File: config.mk
export PLATFORM = asap7
export DESIGN_NAME = approx_adder
export DESIGN_NICKNAME = d
export VERILOG_FILES = /design/src/rtl/approx_pkg.sv /design/src/rtl/full_adder.sv /design/src/rtl/approx_adder.sv
export SDC_FILE = /design/constraint.sdc
export NUM_CORES = 1
export LEC_CHECK = 0
export BUFFER_PORTS_ARGS = -buffer_cell BUFx2_ASAP7_75t_R
export CORE_MARGIN = 0.75
export CORE_UTILIZATION = 50
export CORNER = WC
export CTS_CLUSTER_DIAMETER = 15
export DETAILED_ROUTE_END_ITERATION = 10
export PLACE_DENSITY = 0.78
export SYNTH_ARGS = -nofsm -noshare
export SYNTH_HDL_FRONTEND = slang
export SYNTH_SLANG_ARGS = --single-unit
File: constraint.sdc
# times in ps, capacitances in fF
create_clock -name clk -period 420 [get_ports clk]
set_clock_uncertainty 15 [all_clocks]
set_input_delay 21 -clock clk [delete_from_list [all_inputs] [get_ports clk]]
set_output_delay 21 -clock clk [all_outputs]
set_load 1 [all_outputs]
File: src/rtl/approx_pkg.sv
// Shared constants and the combinational reference model for the
// lower-part-OR approximate adder.
package approx_pkg;

    localparam int DEF_WIDTH       = 8;
    localparam int DEF_APPROX_BITS = 4;
    localparam int IDX_W           = $clog2(DEF_WIDTH);

    // Returns {carry_out, approx[DEF_WIDTH-1:0]} for k approximate LSBs.
    function automatic logic [DEF_WIDTH:0] loa_add(
        input logic [DEF_WIDTH-1:0] a,
        input logic [DEF_WIDTH-1:0] b,
        input int                   k
    );
        logic [DEF_WIDTH-1:0] s;
        logic                 c;
        logic                 ai;
        logic                 bi;
        s = '0;
        c = 1'b0;
        if (k > 0) begin
            c = a[IDX_W'(k - 1)] & b[IDX_W'(k - 1)];
        end
        for (int i = 0; i < DEF_WIDTH; i++) begin
            ai = a[IDX_W'(i)];
            bi = b[IDX_W'(i)];
            if (i < k) begin
                s[IDX_W'(i)] = ai | bi;
            end else begin
                s[IDX_W'(i)] = ai ^ bi ^ c;
                c            = (ai & bi) | (c & (ai ^ bi));
            end
        end
        return {c, s};
    endfunction

endpackage

File: src/rtl/full_adder.sv
// One-bit full adder cell used for the exact upper ripple chain.
module full_adder (
    input  logic a,
    input  logic b,
    input  logic ci,
    output logic s,
    output logic co
);

    assign s  = a ^ b ^ ci;
    assign co = (a & b) | (ci & (a ^ b));

endmodule

File: src/rtl/approx_adder.sv
// Registered lower-part-OR approximate adder with a parallel exact sum,
// one operand pair in and one result pair out every clock.
module approx_adder
    import approx_pkg::*;
#(
    parameter int WIDTH       = DEF_WIDTH,
    parameter int APPROX_BITS = DEF_APPROX_BITS
) (
    input  logic [WIDTH-1:0] a,
    input  logic [WIDTH-1:0] b,
    input  logic             clk,
    output logic [WIDTH-1:0] sum,
    output logic [WIDTH:0]   sumc,
    input  logic             rst_n
);

    localparam int K = APPROX_BITS;

    logic [WIDTH-1:0] approx;
    logic [WIDTH:K]   carry;    // carry[K] is the carry into the upper part
    logic [WIDTH-1:0] exact;

    assign exact = a + b;

    genvar i;
    generate
        for (i = 0; i < K; i++) begin : g_lower
            assign approx[i] = a[i] | b[i];
        end

        if (K == 0) begin : g_cin_none
            assign carry[K] = 1'b0;
        end else begin : g_cin_msb
            // The top approximate bit pair generates the only carry into
            // the exact part; lower carries are deliberately dropped.
            assign carry[K] = a[K-1] & b[K-1];
        end

        for (i = K; i < WIDTH; i++) begin : g_upper
            full_adder u_fa (
                .a  (a[i]),
                .b  (b[i]),
                .ci (carry[i]),
                .s  (approx[i]),
                .co (carry[i+1])
            );
        end
    endgenerate

    // NOTE: state registers use non-blocking assignments so every flop
    // samples pre-edge values regardless of process ordering.
    always_ff @(posedge clk or negedge rst_n) begin
        if (!rst_n) begin
            sum  <= '0;
            sumc <= '0;
        end else begin
            sum  <= exact;
            sumc <= {carry[WIDTH], approx};
        end
    end

endmodule

File: asap7_excerpts/config.mk
# Excerpt of asap7/config.mk
# A value set with ?= is a default, which the design's own settings replace.
export DONT_USE_CELLS          = *x1p*_ASAP7* *xp*_ASAP7*
export DONT_USE_CELLS          += SDF* ICG*
export IO_PLACER_H             ?= M4
export IO_PLACER_V             ?= M5
export MIN_ROUTING_LAYER       ?= M2
export MIN_CLK_ROUTING_LAYER   ?= M4
export MAX_ROUTING_LAYER       ?= M7
File: asap7_excerpts/tech.lef
# Excerpt of asap7/lef/asap7_tech_1x_201209.lef
LAYER M2
  TYPE ROUTING ;
  DIRECTION HORIZONTAL ;
  WIDTH 0.018 ;
  PITCH 0.045 0.036 ;
END M2
LAYER M3
  TYPE ROUTING ;
  DIRECTION VERTICAL ;
  PITCH 0.036 ;
  WIDTH 0.018 ;
END M3
LAYER M4
  TYPE ROUTING ;
  DIRECTION HORIZONTAL ;
  PITCH 0.048 ;
  WIDTH 0.024 ;
END M4
LAYER M5
  TYPE ROUTING ;
  DIRECTION VERTICAL ;
  PITCH 0.048 ;
  WIDTH 0.024 ;
END M5
LAYER M6
  TYPE ROUTING ;
  DIRECTION HORIZONTAL ;
  PITCH 0.064 ;
  WIDTH 0.032 ;
END M6
LAYER M7
  TYPE ROUTING ;
  DIRECTION VERTICAL ;
  PITCH 0.064 ;
  WIDTH 0.032 ;
  TYPE ROUTING ;
  DIRECTION VERTICAL ;
END M7
# Excerpt of asap7/lef/asap7sc7p5t_28_R_1x_220121a.lef
SITE asap7sc7p5t
  CLASS CORE ;
  SIZE 0.054 BY 0.270 ;
END asap7sc7p5t
File: asap7_excerpts/setRC.tcl
# Excerpt of asap7/setRC.tcl
# kohm/um and fF/um, for estimates until the routed wires are extracted.
set_layer_rc -layer M2 -resistance 4.62311E-02 -capacitance 1.84542E-01
set_layer_rc -layer M3 -resistance 3.63251E-02 -capacitance 1.53955E-01
set_layer_rc -layer M4 -resistance 2.03083E-02 -capacitance 1.89434E-01
set_layer_rc -layer M5 -resistance 1.93005E-02 -capacitance 1.71593E-01
set_layer_rc -layer M6 -resistance 1.18619E-02 -capacitance 1.76146E-01
set_layer_rc -layer M7 -resistance 1.25311E-02 -capacitance 1.47030E-01
set_wire_rc -signal -resistance 3.23151E-02 -capacitance 1.73323E-01
set_wire_rc -clock -resistance 5.13971E-02 -capacitance 1.44549E-01
File: asap7_excerpts/cells.lib
/* Parts of the Liberty data used for synthesis and timing (excerpt, values as in the source).
   Cells: for some kinds of gate, the type with the most instances after synthesis (run 1). It also
   covers part of the worst setup path after synthesis (run 1). Some of that path's arcs have their
   delay table, in full. Of an arc's conditions, only those that set its delay on the path are kept.
   All files have the units and conditions of the first. Other cells, attributes and tables are
   omitted. */
/* asap7/lib/NLDM/asap7sc7p5t_INVBUF_RVT_SS_nldm_220122.lib.gz */
library (asap7sc7p5t_INVBUF_RVT_SS_nldm_211120) {
  delay_model : table_lookup;
  capacitive_load_unit (1,ff);
  leakage_power_unit : "1pW";
  time_unit : "1ps";
  voltage_unit : "1V";
  nom_temperature : 100;
  nom_voltage : 0.63;
  operating_conditions (PVT_0P63V_100C) {
    process : 1;
    temperature : 100;
    voltage : 0.63;
  }
  lu_table_template (delay_template_7x7_x1) {
    variable_1 : input_net_transition;
    variable_2 : total_output_net_capacitance;
  }
  cell (INVx1_ASAP7_75t_R) {
    area : 0.04374;
    leakage_power () {
      value : 707.158;
    }
    pin (Y) {
      direction : output;
      function : "!A";
      timing () {
        related_pin : "A";
        timing_sense : negative_unate;
        timing_type : combinational;
        cell_fall (delay_template_7x7_x1) {
          index_1 ("5, 10, 20, 40, 80, 160, 320");
          index_2 ("0.72, 1.44, 2.88, 5.76, 11.52, 23.04, 46.08");
          values ( \
            "8.10077, 11.6397, 18.61, 32.5206, 60.4052, 116.053, 227.272", \
            "10.0385, 13.475, 20.5114, 34.4091, 62.2385, 117.783, 229.035", \
            "13.3213, 17.2632, 24.2587, 38.2193, 66.037, 121.527, 232.688", \
            "17.9629, 23.5335, 31.9242, 45.8725, 73.6283, 129.002, 240.03", \
            "24.2246, 32.2549, 44.0278, 61.344, 89.3587, 144.255, 254.776", \
            "32.7812, 43.8698, 60.0924, 84.6722, 119.795, 176.055, 286.655", \
            "43.8774, 59.4999, 82.2933, 116.631, 166.354, 236.966, 349.355" \
          );
        }
      }
    }
    pin (A) {
      direction : input;
      capacitance : 0.578766;
    }
  }
}
/* asap7/lib/NLDM/asap7sc7p5t_SEQ_RVT_SS_nldm_220123.lib */
library (asap7sc7p5t_SEQ_RVT_SS_nldm_220123) {
  cell (DFFASRHQNx1_ASAP7_75t_R) {
    area : 0.37908;
    leakage_power () {
      value : 4004.39;
    }
    pin (QN) {
      direction : output;
      function : "IQN";
    }
    pin (CLK) {
      direction : input;
      capacitance : 0.433982;
    }
    pin (D) {
      direction : input;
      capacitance : 0.527811;
    }
    pin (RESETN) {
      direction : input;
      capacitance : 0.704025;
    }
    pin (SETN) {
      direction : input;
      capacitance : 1.02641;
    }
    ff (IQN,IQNN) {
      clear : "!SETN";
      clocked_on : "CLK";
      next_state : "!D";
      preset : "!RESETN";
    }
  }
}
/* asap7/lib/NLDM/asap7sc7p5t_SIMPLE_RVT_SS_nldm_211120.lib.gz */
library (asap7sc7p5t_SIMPLE_RVT_SS_nldm_211120) {
  lu_table_template (delay_template_7x7_x1) {
    variable_1 : input_net_transition;
    variable_2 : total_output_net_capacitance;
  }
  cell (AND2x2_ASAP7_75t_R) {
    area : 0.08748;
    leakage_power () {
      value : 2258.46;
    }
    pin (Y) {
      direction : output;
      function : "(A * B)";
    }
    pin (A) {
      direction : input;
      capacitance : 0.447496;
    }
    pin (B) {
      direction : input;
      capacitance : 0.490388;
    }
  }
  cell (FAx1_ASAP7_75t_R) {
    area : 0.20412;
    leakage_power () {
      value : 2874.07;
    }
    pin (CON) {
      direction : output;
      function : "(!A * !B) + (!A * !CI) + (!B * !CI)";
      timing () {
        related_pin : "CI";
        timing_sense : negative_unate;
        timing_type : combinational;
        when : "(!A * B)";
        cell_rise (delay_template_7x7_x1) {
          index_1 ("5, 10, 20, 40, 80, 160, 320");
          index_2 ("0.72, 1.44, 2.88, 5.76, 11.52, 23.04, 46.08");
          values ( \
            "27.9516, 37.3704, 55.892, 92.704, 166.124, 312.832, 606.115", \
            "29.31, 38.8267, 57.3897, 94.336, 167.778, 314.371, 607.774", \
            "32.0129, 41.5366, 60.1928, 97.097, 170.549, 317.345, 610.632", \
            "38.159, 47.5405, 66.3862, 103.154, 176.615, 323.43, 616.578", \
            "48.9991, 60.1423, 78.7871, 115.905, 189.378, 335.944, 628.896", \
            "62.8874, 77.562, 102.234, 142.413, 215.432, 362.049, 653.64", \
            "81.2644, 100.136, 133.055, 185.991, 268.186, 413.807, 706.208" \
          );
        }
      }
    }
    pin (SN) {
      direction : output;
      function : "(A * B * !CI) + (A * !B * CI) + (!A * B * CI) + (!A * !B * !CI)";
    }
    pin (A) {
      direction : input;
      capacitance : 1.68142;
    }
    pin (B) {
      direction : input;
      capacitance : 1.83977;
    }
    pin (CI) {
      direction : input;
      capacitance : 1.3961;
    }
  }
  cell (NAND2x1_ASAP7_75t_R) {
    area : 0.08748;
    pin (Y) {
      direction : output;
      function : "(!A) + (!B)";
      timing () {
        related_pin : "A";
        timing_sense : negative_unate;
        timing_type : combinational;
        cell_rise (delay_template_7x7_x1) {
          index_1 ("5, 10, 20, 40, 80, 160, 320");
          index_2 ("0.72, 1.44, 2.88, 5.76, 11.52, 23.04, 46.08");
          values ( \
            "15.0962, 19.883, 29.2549, 47.7918, 84.6969, 158.391, 305.688", \
            "16.7544, 21.5823, 30.9931, 49.4975, 86.3887, 160.096, 307.408", \
            "20.3222, 25.1208, 34.5319, 53.1347, 90.0094, 163.691, 310.89", \
            "27.0473, 32.5429, 42.1174, 60.3528, 97.3364, 171.251, 318.23", \
            "36.5192, 44.0199, 56.3233, 75.6876, 112.783, 186.234, 333.076", \
            "49.6106, 59.9014, 76.6312, 102.907, 143.096, 216.843, 363.528", \
            "67.8863, 81.7722, 104.887, 140.586, 195.538, 278.349, 425.004" \
          );
        }
      }
    }
    pin (A) {
      direction : input;
      capacitance : 0.924899;
    }
    pin (B) {
      direction : input;
      capacitance : 0.924444;
    }
  }
  cell (XOR2x2_ASAP7_75t_R) {
    area : 0.16038;
    leakage_power () {
      value : 3291.53;
    }
    pin (Y) {
      direction : output;
      function : "(A * !B) + (!A * B)";
    }
    pin (A) {
      direction : input;
      capacitance : 0.847255;
    }
    pin (B) {
      direction : input;
      capacitance : 0.901156;
    }
  }
}
* Word-level counts from Yosys, hierarchy flattened
Cells that the tools add are included.
** Word-level totals
- Flip-flop bits (word level) :: 17
- Input bits :: 18
- Output and inout bits :: 17
- Word-level logic and storage cells :: 28
** Cells by class
- Add/subtract/negate cells :: 1
- Bitwise logic cells :: 25
** Operator list (number)
- 1-bit AND :: 9
- 8-bit adder :: 1
- 1-bit bitwise OR :: 8
- 1-bit XOR :: 8

* Longest topological paths before layout
Gate-level depths: netlist (run 1).
- Word-level depth :: 9
- Depth in mapped cells :: 8
- Depth with buffers taken out :: 8

* By module
A second synthesis (run 1) with hierarchy kept.
** Second synthesis, totals
- Cells, all modules :: 89
- Area total of the unflattened synthesis :: 13.968 um^2
** Modules (own cells, without submodules)
- approx_adder :: instances 1, cells an instance 77, area an instance 12.568 um^2, seq. area each 6.444 um^2
- full_adder :: instances 4, cells an instance 3, area an instance 0.350 um^2, seq. area each 0.000 um^2

* Worst setup path before layout (run 1)
No wires, ideal clock.
- Kind :: input port to flip-flop
- From :: in a[3]
- To :: reg sumc[7]
- Library setup time :: 35.8 ps
- Arrival time :: 304.5 ps
- Data required time :: 369.2 ps
- Slack :: 64.7 ps
- Cell stages on the path :: 8
- Path buffers :: 0
- Path through :: NAND2x1 -> INVx1 -> FAx1 -> INVx1 -> MAJx2 -> MAJx2 -> FAx1 -> INVx1
** Between the ends
- Cells in the longest elaborated chain, start to end :: 8
** RTL lines
- start, declared :: RTL line approx_adder.sv:9 : input logic [WIDTH-1:0] a,
- 1-bit AND :: RTL line approx_adder.sv:36 : assign carry[K] = a[K-1] & b[K-1];
- 1-bit AND :: RTL line full_adder.sv:11 : assign co = (a & b) | (ci & (a ^ b));
- 1-bit bitwise OR :: RTL line full_adder.sv:11
- 1-bit AND :: RTL line full_adder.sv:11
- 1-bit bitwise OR :: RTL line full_adder.sv:11
- 1-bit AND :: RTL line full_adder.sv:11
- 1-bit bitwise OR :: RTL line full_adder.sv:11
- 1-bit XOR :: RTL line full_adder.sv:10 : assign s = a ^ b ^ ci;
- via approx[7] :: RTL line approx_adder.sv:19 : logic [WIDTH-1:0] approx;
- end signal, assigned :: RTL line approx_adder.sv:58 : sumc <= {carry[WIDTH], approx};
- end, declared :: RTL line approx_adder.sv:13 : output logic [WIDTH:0] sumc,
The timed path passes the listed nets, and every way through them passes these cells.

* Final worst setup path (run 1)
- From :: in b[3]
- To :: reg sumc[7]
** Between the ends
- Cells in the longest elaborated chain, start to end :: 8
** RTL lines
- start, declared :: RTL line approx_adder.sv:10 : input logic [WIDTH-1:0] b,
- 1-bit AND :: RTL line approx_adder.sv:36
- 1-bit AND :: RTL line full_adder.sv:11
- 1-bit bitwise OR :: RTL line full_adder.sv:11
- 1-bit AND :: RTL line full_adder.sv:11
- 1-bit bitwise OR :: RTL line full_adder.sv:11
- 1-bit AND :: RTL line full_adder.sv:11
- 1-bit bitwise OR :: RTL line full_adder.sv:11
- 1-bit XOR :: RTL line full_adder.sv:10
- via approx[7] :: RTL line approx_adder.sv:19
The timed path passes the listed nets, and every way through them passes these cells.

* Use of the excerpt's cells after synthesis (run 1)
** Cells by type
- INVx1 :: number 27, total area 1.181 um^2
- DFFASRHQNx1 :: number 17, total area 6.444 um^2
- XOR2x2 :: number 8, total area 1.283 um^2
- AND2x2 :: number 4, total area 0.350 um^2
- FAx1 :: number 3, total area 0.612 um^2
- NAND2x1 :: number 1, total area 0.087 um^2
- types not in the excerpt (15) :: number 27, total area 3.266 um^2
- all cells :: number 87, total area 13.224 um^2

* Slew, load and delay along the worst setup path after synthesis (run 1)
No wires, ideal clock.
** Launch
- Kind :: input port to flip-flop
- Input arrival :: 21.0 ps
** Arcs
- NAND2x1 :: pins A -> Y, transitions fall -> rise, input transition 0.0 ps, fanout 3, load 1.58 fF, cell delay 19.1 ps, arrival at the output 40.1 ps
- INVx1 :: pins A -> Y, transitions rise -> fall, input transition 32.8 ps, fanout 1, load 1.40 fF, cell delay 21.0 ps, arrival at the output 61.0 ps
- FAx1 :: pins CI -> CON, transitions fall -> rise, input transition 22.0 ps, fanout 2, load 1.48 fF, cell delay 42.7 ps, arrival at the output 103.7 ps
- INVx1 :: pins A -> Y, transitions rise -> fall, input transition 74.1 ps, fanout 2, load 1.50 fF, cell delay 31.4 ps, arrival at the output 135.1 ps
- MAJx2 :: pins A -> Y, transitions fall -> fall, input transition 33.0 ps, fanout 2, load 1.73 fF, cell delay 48.4 ps, arrival at the output 183.5 ps
- MAJx2 :: pins C -> Y, transitions fall -> fall, input transition 20.6 ps, fanout 2, load 1.93 fF, cell delay 47.6 ps, arrival at the output 231.1 ps
- FAx1 :: pins CI -> SN, transitions fall -> fall, input transition 21.5 ps, fanout 1, load 0.58 fF, cell delay 56.4 ps, arrival at the output 287.4 ps
- INVx1 :: pins A -> Y, transitions fall -> rise, input transition 34.2 ps, fanout 1, load 0.53 fF, cell delay 17.1 ps, arrival at the output 304.5 ps
** At the end point
- Arrival time :: 304.5 ps
- Data required time :: 369.2 ps
- Slack :: 64.7 ps

==> flow_metrics.py, run 1 <==
metrics = {
    "detailed_routing": {
        "drt_wl_total_um": 202,
        "first_iter_violations": 12,
        "post_drt_wl_per_cell_um": 1.036,
        "vias": 908,
        "firstDrtPassIters": 3,
        "via_per_inst": 4.656,
        "drc": 0,
        "final_antenna_net_count": 0,
    },
    "die": {
        "die_y_um": 6.642,
        "start_util_pct": 53.04,
        "io_pins": 35,
        "die_w_um": 6.642,
        "core_um2": 24.93,
        "die-area_um2": 44.12,
        "row_count": 18,
    },
    "worst_setup_path": {
        "critPathBufInv": 6,
        "crit_slowest_cell": "FAx1",
        "critPathLaunchType": "input port",
        "cpLargestDelayFamily": "adder cells",
        "cpPeakStageDelay_ps": 60,
        "critical_path_required_ps": 441,
        "crit_type": "in -> reg",
        "setup.worst_path.end": "sumc[7]",
        "endpoint_kind": "register",
        "crit_path_max_fanout": 3,
        "worstPathCellList": "BUFx2 -> BUFx2 -> NAND2x1 -> INVx1 -> FAx1 -> INVx1 -> MAJx2 -> MAJx2 -> FAx1 -> BUFx2 -> INVx1",
        "startpoint": "b[3]",
        "critical_path_cell_count": 11,
        "arrival_ps": 412,
    },
    "synth": {
        "ys_seq_elements": 17,
        "synth.cell_area_um2": 13.22,
        "synthArstFlopShare_pct": 100.0,
        "synth_top_area_share_pct": 48.73,
        "netlist_instances": 87,
        "ys_seq_area_share_pct": 48.73,
        "ys_types": 21,
        "syn_area_per_cell_um2": 0.1520,
        "synthFlopType": "DFFASRHQNx1",
        "ys_warn_count": 1,
        "synth.area.top_cells": "DFFASRHQNx1 (49%), XOR2x2 (9.7%), INVx1 (8.9%), XNOR2x2 (7.3%), FAx1 (4.6%)",
        "yosys.area.top_type": "DFFASRHQNx1",
    },
    "cells_and_area": {
        "ff_latch_area_um2": 6.444,
        "num_antenna_cells": 0,
        "area_delta_synth_final_pct": 43.77,
        "final_common_cell": "BUFx2",
        "drive_gt1_share_pct": 53.46,
        "nets": 181,
        "postLayoutCoreUtil_pct": 76.26,
        "num-fill-cells": 124,
        "multiInputGateArea_um2": 5.380,
        "final_cell_mix": "BUFx2 (57), INVx1 (27), DFFASRHQNx1 (17), TIEHIx1 (17), XOR2x2 (8)",
    },
    "global_routing": {
        "first_global_vias": 948,
        "gr-total-overflow": 0,
        "grt_first_pass_wirelength_um": 361,
        "grt_max_degree": 18,
        "grtUsageTotal_pct": 6.566,
    },
    "sta": {
        "finalSetupViolCount": 0,
        "rsz0062_at_grt": "false",
        "max_freq_mhz": 2556,
        "slew_headroom_pct": 66.07,
        "period_needed_ps": 391.2,
        "fin_crit_sh_pct": 93.14,
        "setup-tns-final_ps": 0,
        "slew_viol_final": 0,
        "max_slew.worst_pin.slew_ps": 108.6,
        "hold_violations": 0,
    },
    "cts": {
        "h-tree-depth": 1,
        "cts_buffers": 3,
        "cts_setup_buffers": 0,
        "cts.reportedPaths.clkPinSlew_ps": 42,
        "cts.sinks": 17,
        "root_buffer": "BUFx2",
        "cts_tree": "built",
        "cts.path.max_buffers": 2,
        "cts_resized": 0,
    },
    "place": {
        "dp_hpwl_um": 159.5,
        "portBuffers": 34,
        "gp_congestion": 0.4945,
    },
    "power": {
        "peakVddDrop_mv": 2.837,
        "p_leak_nw": 161.6,
        "powerDensity_nw_per_um2": 4879,
    },
    "status": {
        "outcome": "finished clean",
    },
    "run": {
        "max_cap_viol_count": 0,
    },
    "hold_path": {
        "hold_path_class": "in -> reg",
    },
}
==> per-layer routing <==
layer / vias to the layer above / GRT usage, % / wire, um
M7: - / 0 / 0
M6: 0 / 0 / 0
M5: 0 / 4.098 / 13
M4: 18 / 2.470 / 25
M3: 56 / 12.97 / 99
M2: 465 / 12.98 / 65
M1: 369 / - / -
==> logic make-up (layout without fill, tap and decap cells) <==
| group | count (synthesis) | after routing | synth area share (%) |
|---|---|---|---|
| adders and majority gates | 6 | 6 | 7.607 |
| other | 1 | 17 | 0.3308 |
| and+or+nand+nor | 11 | 11 | 7.718 |
| DFF | 17 | 17 | 48.73 |
| xor gates and xnor gates | 15 | 15 | 18.30 |
| buffers and inverters | 29 | 85 | 10.25 |
| AOI/OAI and AO/OA | 8 | 8 | 7.056 |
==> power by group <==
group / switching (mW) / total, mW / internal, mW
registers: 0.00151 / 0.0411 / 0.0396
clock network: 0.0107 / 0.0182 / 0.00753
logic: 0.0141 / 0.0334 / 0.0192
total: 0.0263 / 0.0928 / 0.0663
==> per-stage QoR <==
step | worst slack [ps] | hold slack, ps | total power [mW] | std cells | instance area (um^2)
final | 28.80 | 9.394 | 0.09276 | 195 | 19.01
after global routing | 11.22 | 7.822 | 0.09659 | 195 | 19.01
after CTS | 32.73 | 8.767 | 0.09293 | 195 | 19.01
after detailed placement | 10.30 | 28.15 | 0.07266 | 172 | 17.34
after global placement | 18.49 | 26.21 | 0.07212 | 172 | 17.34
after floorplan | 64.66 | -22.25 | 0.06088 | 103 | 13.92
==> registers in the layout (all words and copies together) (netlist names) <==
name  flops
sumc      9
sum       8
==> layout make-up <==
type / count / area share (%)
Sequential cell: 17 / 33.90
Multi-Input combinational cell: 40 / 28.30
Timing Repair Buffer: 53 / 20.32
Inverter: 28 / 6.518
Tap cell: 36 / 5.521
Tie cell: 17 / 3.911
Clock buffer: 4 / 1.534
==> Yosys cell counts (all sizes together) (2+ instances only) <==
cell type,count
FA,3
OA211,2
INV,28
MAJ,3
AO221,2
XNOR2,7
NOR2,2
AND2,4
AO21,2
DFFASRHQN,17
OR2,3
XOR2,8
==> worst min path at each step <==
stage           from       to  slack [ps]  cells past startpoint
2_1_floorplan  rst_n   sum[0]         -22                      0
3_3_place_gp   rst_n   sum[2]          26                      1
3_5_place_dp   rst_n  sumc[0]          28                      1
4_1_cts         a[2]  sumc[2]           9                      3
5_1_grt         a[2]  sumc[2]           8                      3
6_report        a[2]  sumc[2]           9                      3
==> what timing repair did <==
| item | CTS | global route |
|---|---|---|
| hold buffers | 19 | 0 |
| endpoints found under the setup margin | 0 | 0 |
| endpoints found under the hold margin | 27 | 0 |
No activity file was read; power rests on OpenSTA's default activity.
==> inputs of run 2 (changes only) <==
--- a/config.mk
+++ b/config.mk
@@ -7,11 +7,13 @@
 export LEC_CHECK = 0
 export BUFFER_PORTS_ARGS = -buffer_cell BUFx2_ASAP7_75t_R
 export CORE_MARGIN = 0.75
-export CORE_UTILIZATION = 50
+export CORE_UTILIZATION = 51
 export CORNER = WC
 export CTS_CLUSTER_DIAMETER = 15
 export DETAILED_ROUTE_END_ITERATION = 10
 export PLACE_DENSITY = 0.78
 export SYNTH_ARGS = -nofsm -noshare
 export SYNTH_HDL_FRONTEND = slang
+export SYNTH_HIERARCHICAL = 1
+export SYNTH_MINIMUM_KEEP_SIZE = 0
 export SYNTH_SLANG_ARGS = --single-unit
==> run 2 against run 1 <==
Largest power group unchanged. Power is 11% higher. Global-route usage hardly changed. Critical path depth is 1 lower.
==> flow_metrics.py, run 2 <==
metrics = {
    "status": {
        "outcome": "finished clean",
    },
    "worst_setup_path": {
        "critPathLaunchType": "input port",
        "crit_type": "in -> reg",
        "arrival_ps": 391,
        "worstPathCellList": "BUFx2 -> AND2x2 -> FAx1 -> INVx3 -> FAx1 -> INVx3 -> FAx1 -> INVx3 -> FAx1 -> INVx3",
        "crit_slowest_cell": "FAx1",
        "cpPeakStageDelay_ps": 97,
        "endpoint_kind": "register",
        "critical_path_required_ps": 440,
        "crit_path_max_fanout": 2,
    },
    "place": {
        "postPlaceCellArea_um2": 18.39,
        "dp_hpwl_um": 178,
        "gp_congestion": 0.4959,
        "portBuffers": 34,
    },
    "synth": {
        "synthFlopType": "DFFASRHQNx1",
        "syn_area_per_cell_um2": 0.1569,
        "netlist_instances": 89,
        "yosysMostFrequentCell": "INVx1",
        "yosys.area.top_type": "DFFASRHQNx1",
        "synth.area.top_cells": "DFFASRHQNx1 (46%), FAx1 (7.3%), XNOR2x2 (6.9%), INVx1 (5.9%), XOR2x2 (5.7%)",
        "ys_top_cells_by_count": "INVx1 (19), DFFASRHQNx1 (17), INVx3 (8)",
        "ys_seq_elements": 17,
        "ys_types": 23,
        "synth.cell_area_um2": 13.97,
        "synth_top_area_share_pct": 46.14,
        "ys_seq_area_share_pct": 46.14,
        "ys_warn_count": 36,
        "synthArstFlopShare_pct": 100.0,
    },
    "sta": {
        "rsz0062_at_grt": "false",
        "fin_hold_ws_ps": 0.6354,
        "max_slew.worst_pin.slew_ps": 106.8,
        "setup-tns-final_ps": 0,
        "hold_violations": 0,
        "fin_crit_sh_pct": 88.38,
        "slew_viol_final": 0,
        "max_freq_mhz": 2694,
        "period_needed_ps": 371.2,
        "slew_headroom_pct": 66.63,
        "finalSetupViolCount": 0,
    },
    "global_routing": {
        "grtUsageTotal_pct": 6.556,
        "grt_first_pass_wirelength_um": 363,
        "gr-total-overflow": 0,
        "first_global_vias": 937,
        "grt_max_degree": 18,
    },
    "cts": {
        "cts_resized": 0,
        "cts_setup_buffers": 0,
        "hold_buffers": 22,
        "root_buffer": "BUFx2",
        "cts.reportedPaths.clkPinSlew_ps": 46,
        "cts.path.max_buffers": 2,
        "cts.sinks": 17,
        "h-tree-depth": 1,
        "cts_tree": "built",
        "cts_buffers": 3,
    },
    "detailed_routing": {
        "first_iter_violations": 10,
        "drt_wl_total_um": 210,
        "final_antenna_net_count": 0,
        "via_per_inst": 4.476,
        "vias": 922,
        "post_drt_wl_per_cell_um": 1.019,
        "drc": 0,
        "firstDrtPassIters": 2,
    },
    "power": {
        "peakVddDrop_mv": 3.170,
        "switching_share_pct": 28.00,
        "p_clk_share_pct": 24.0,
        "p_leak_nw": 180.1,
        "combPwrFrac_pct": 36.0,
        "switchingPower_uw": 28.88,
        "internal_power_uw": 74.08,
        "seqPwrFrac_pct": 40.0,
        "powerDensity_nw_per_um2": 5053,
    },
    "cells_and_area": {
        "largestRegisters": "sumc: 9 flops, sum: 8 flops",
        "stdcell_area_um2": 20.41,
        "final_cell_mix": "BUFx2 (64), INVx1 (19), DFFASRHQNx1 (17), TIEHIx1 (17), INVx3 (8)",
        "drive_gt1_share_pct": 60.12,
        "regMostFlops": "sumc",
        "num-fill-cells": 141,
        "nets": 192,
        "largest_reg_flops": 9,
        "final_common_cell": "BUFx2",
        "num_antenna_cells": 0,
        "area_delta_synth_final_pct": 46.13,
    },
    "die": {
        "die-area_um2": 45.33,
        "die_y_um": 6.733,
        "io_pins": 35,
        "row_count": 19,
        "die_w_um": 6.733,
        "start_util_pct": 52.52,
        "core_um2": 26.59,
    },
    "hold_path": {
        "hold_path_class": "in -> reg",
        "whs_endpoint": "sumc[3]",
        "hp-start": "b[3]",
        "hold_depth": 3,
    },
    "run": {
        "max_cap_viol_count": 0,
    },
}
==> run 2: cell count changes in the layout (fill, tap and decap cells not counted), moves of 3 or more <==
cell | previous run | this run
XOR2x2 | 8 | 5
OR2x2 | 2 | 5
INVx1 | 27 | 19
BUFx2 | 57 | 64
INVx3 | 0 | 8
==> run 2: logic make-up after synthesis <==
group	Yosys count	share of synthesized area [%]
compound gates	7	6.576
xor+xnor	13	15.14
fa+ha+maj	8	10.13
buf+inv	29	11.80
flops	17	46.14
other cells	1	0.3132
simple gates	14	9.916
==> run 2: power by group through the flow <==
stage / registers (mW) / clock network (mW) / logic (mW)
6_report: 0.0413 / 0.0248 / 0.0371
5_1_grt: 0.0416 / 0.0258 / 0.0394
4_1_cts: 0.0414 / 0.0249 / 0.0373
3_5_place_dp: 0.0423 / 0 / 0.0340
3_3_place_gp: 0.0421 / 0 / 0.0334
2_1_floorplan: 0.0420 / 0 / 0.0215
==> run 2: layout make-up <==
class	count	area, um^2	area share [%]
clock buffer	4	0.4228	2.071
tie	17	0.7436	3.643
timing repair buffer	61	4.447	21.79
multi-input combinational	42	5.832	28.57
sequential	17	6.444	31.57
tap	38	1.108	5.429
inverter	27	1.414	6.929
==> run 2: worst max-delay path by stage <==
stage               start       to  cells after the start
floorplan            a[3]  sumc[7]                      9
global placement     a[3]  sumc[7]                     10
detailed placement   a[3]  sumc[7]                     10
CTS                  a[3]  sumc[7]                     10
global route         a[3]  sumc[7]                     10
finish               a[3]  sumc[7]                     10
==> run 2: critical path: cells and delay by family <==
| family | cells | cell delay [ps] |
|---|---|---|
| fa+ha+maj | 4 | 232 |
| buf+inv | 5 | 103 |
| simple gates | 1 | 34 |
==> run 2: layer usage <==
layer | vias to the layer above | global-route usage (%) | routed length (um)
M5 | 0 | 3.955 | 15
M1 | 382 | - | -
M2 | 472 | 11.86 | 65
M3 | 46 | 14.78 | 111
M4 | 22 | 1.370 | 18
M7 | - | 0 | 0
M6 | 0 | 0 | 0
==> run 2: metrics by stage <==
| stage | worst slack, ps | util (%) | total power, mW | instances |
|---|---|---|---|---|
| 2_1_floorplan | 16.63 | - | 0.06359 | 105 |
| 3_3_place_gp | -15.38 | 69.13 | 0.07552 | 180 |
| 3_5_place_dp | -23.65 | 69.13 | 0.07631 | 180 |
| 4_1_cts | 49.60 | 76.75 | 0.1036 | 206 |
| 5_1_grt | 35.15 | 76.75 | 0.1068 | 206 |
| 6_report | 48.78 | 76.75 | 0.1031 | 206 |
==> inputs of run 3 (changes only) <==
--- a/config.mk
+++ b/config.mk
@@ -7,11 +7,11 @@
 export LEC_CHECK = 0
 export BUFFER_PORTS_ARGS = -buffer_cell BUFx2_ASAP7_75t_R
 export CORE_MARGIN = 0.75
-export CORE_UTILIZATION = 51
+export CORE_UTILIZATION = 55
 export CORNER = WC
 export CTS_CLUSTER_DIAMETER = 15
 export DETAILED_ROUTE_END_ITERATION = 10
-export PLACE_DENSITY = 0.78
+export PLACE_DENSITY = 0.83
 export SYNTH_ARGS = -nofsm -noshare
 export SYNTH_HDL_FRONTEND = slang
 export SYNTH_HIERARCHICAL = 1
==> constraint.sdc (replaced) <==
# times in ps, capacitances in fF
create_clock -name clk -period 480 [get_ports clk]
set_clock_uncertainty 15 [all_clocks]
set_input_delay 24 -clock clk [delete_from_list [all_inputs] [get_ports clk]]
set_output_delay 24 -clock clk [all_outputs]
set_load 1 [all_outputs]
==> run 3 against run 2 <==
Power down 14%. Clock-buffer cell count unchanged. Non-clock buffer count down 7. Global-route usage up 0.57 points. Sequential power down 13%. Core utilization up 4.5 points. Critical endpoint unchanged. Final cell count down 4.4%. Die area down 5.7%.
==> flow_metrics.py, run 3 (synthesis gave the netlist of run 2 again) <==
metrics = {
    "global_routing": {
        "grt_max_degree": 18,
        "grt_first_pass_wirelength_um": 379,
        "grtUsageTotal_pct": 7.130,
        "gr-total-overflow": 0,
        "first_global_vias": 951,
    },
    "sta": {
        "max_slew.worst_pin.slew_ps": 111.3,
        "fin_hold_ws_ps": 2.699,
        "max_freq_mhz": 2429,
        "slew_headroom_pct": 65.23,
        "hold_violations": 0,
        "slew_viol_final": 0,
        "fin_crit_sh_pct": 85.78,
        "setup-tns-final_ps": 0,
        "rsz0062_at_grt": "false",
        "period_needed_ps": 411.8,
        "finalSetupViolCount": 0,
    },
    "cts": {
        "hold_buffers": 20,
        "cts.sinks": 17,
        "cts_buffers": 3,
        "cts_resized": 0,
        "cts_tree": "built",
        "cts.path.max_buffers": 2,
        "cts_setup_buffers": 0,
        "root_buffer": "BUFx2",
        "h-tree-depth": 1,
        "cts.reportedPaths.clkPinSlew_ps": 43,
    },
    "cells_and_area": {
        "num_antenna_cells": 0,
        "regMostFlops": "sumc",
        "drive_gt1_share_pct": 58.39,
        "final_common_cell": "BUFx2",
        "largest_reg_flops": 9,
        "nets": 185,
        "area_delta_synth_final_pct": 42.06,
        "largestRegisters": "sumc: 9 flops, sum: 8 flops",
        "stdcell_area_um2": 19.84,
        "final_cell_mix": "BUFx2 (57), INVx1 (19), DFFASRHQNx1 (17), TIEHIx1 (17), INVx3 (8)",
        "num-fill-cells": 104,
    },
    "hold_path": {
        "hold_path_class": "in -> reg",
    },
    "detailed_routing": {
        "first_iter_violations": 21,
        "via_per_inst": 4.645,
        "firstDrtPassIters": 2,
        "final_antenna_net_count": 0,
        "wl_m2_um": 63,
        "vias": 915,
        "drc": 0,
        "post_drt_wl_per_cell_um": 1.076,
        "wl_m4_um": 19,
        "drt_wl_total_um": 212,
        "wl_m3_um": 117,
    },
    "die": {
        "die_y_um": 6.539,
        "die-area_um2": 42.76,
        "io_pins": 35,
        "start_util_pct": 57.23,
        "row_count": 18,
        "core_um2": 24.41,
        "die_w_um": 6.539,
    },
    "place": {
        "dp_hpwl_um": 178.4,
        "portBuffers": 34,
        "gp_congestion": 0.5009,
        "postPlaceCellArea_um2": 17.96,
    },
    "status": {
        "outcome": "finished clean",
    },
    "run": {
        "max_cap_viol_count": 0,
    },
    "worst_setup_path": {
        "crit_slowest_cell": "FAx1",
        "endpoint_kind": "register",
        "cpPeakStageDelay_ps": 95,
        "cpLargestDelayFamily": "adder cells",
        "critPathBufInv": 6,
        "arrival_ps": 432,
        "critPathLaunchType": "input port",
        "critical_path_required_ps": 501,
        "worstPathCellList": "BUFx2 -> BUFx2 -> AND2x2 -> FAx1 -> INVx3 -> FAx1 -> INVx3 -> FAx1 -> INVx3 -> FAx1 -> INVx3",
        "crit_type": "in -> reg",
        "crit_path_max_fanout": 4,
    },
    "power": {
        "total_power_uw": 89.15,
        "peakVddDrop_mv": 2.571,
        "powerDensity_nw_per_um2": 4493,
        "p_leak_nw": 173.2,
    },
}
-- run 3: cell count changes in the layout (fill, tap and decap cells not counted) --
cell and change:
BUFx2 -7
-- run 3: final timing paths --
| kind | startpoint | to | slack (ps) | cells past startpoint |
|---|---|---|---|---|
| hold / removal | b[4] | sumc[4] | 3 | 3 |
| min in group asynchronous | rst_n | sumc[8] | 17 | 4 |
| max in group asynchronous | rst_n | sumc[3] | 398 | 4 |
| setup / recovery | b[3] | sumc[7] | 68 | 11 |
-- run 3: tightest hold or removal path: stages --
cell and delay, ps:
BUFx2 34, FAx1 40, INVx3 12
-- run 3: layer usage --
| metal | up-vias | part of all wire (%) | track usage, % |
|---|---|---|---|
| M3 | 65 | 55 | 15.24 |
| M6 | 0 | 0 | 0 |
| M4 | 18 | 9.0 | 2.319 |
| M2 | 464 | 30 | 12.93 |
| M7 | - | 0 | 0 |
| M5 | 0 | 5.2 | 4.393 |
| M1 | 368 | - | - |
-- run 3: cell type report --
class                      instances  area [um^2]  share of cell area, %
clock buffer                       4       0.4228                  2.131
inverter                          27        1.414                  7.127
multi-input combinational         42        5.832                  29.39
sequential                        17        6.444                  32.48
tap                               36        1.050                  5.290
tie                               17       0.7436                  3.747
timing repair buffer              54        3.937                  19.84
-- run 3: where the power goes --
group          leakage, nW  total [mW]  switching [mW]  internal [mW]
Clock                 7.07      0.0214         0.00961         0.0118
Combinational          122      0.0316          0.0139         0.0176
Sequential            43.8      0.0361         0.00141         0.0347
Total                  173      0.0891          0.0249         0.0641
-- run 3: stage by stage --
step / util, % / std cells / setup slack [ps]
2_1_floorplan: - / 105 / 73.63
3_3_place_gp: 73.60 / 173 / 31.40
5_1_grt: 81.30 / 197 / 49.59
3_5_place_dp: 73.60 / 173 / 22.51
6_report: 81.30 / 197 / 68.25
4_1_cts: 81.30 / 197 / 65.44
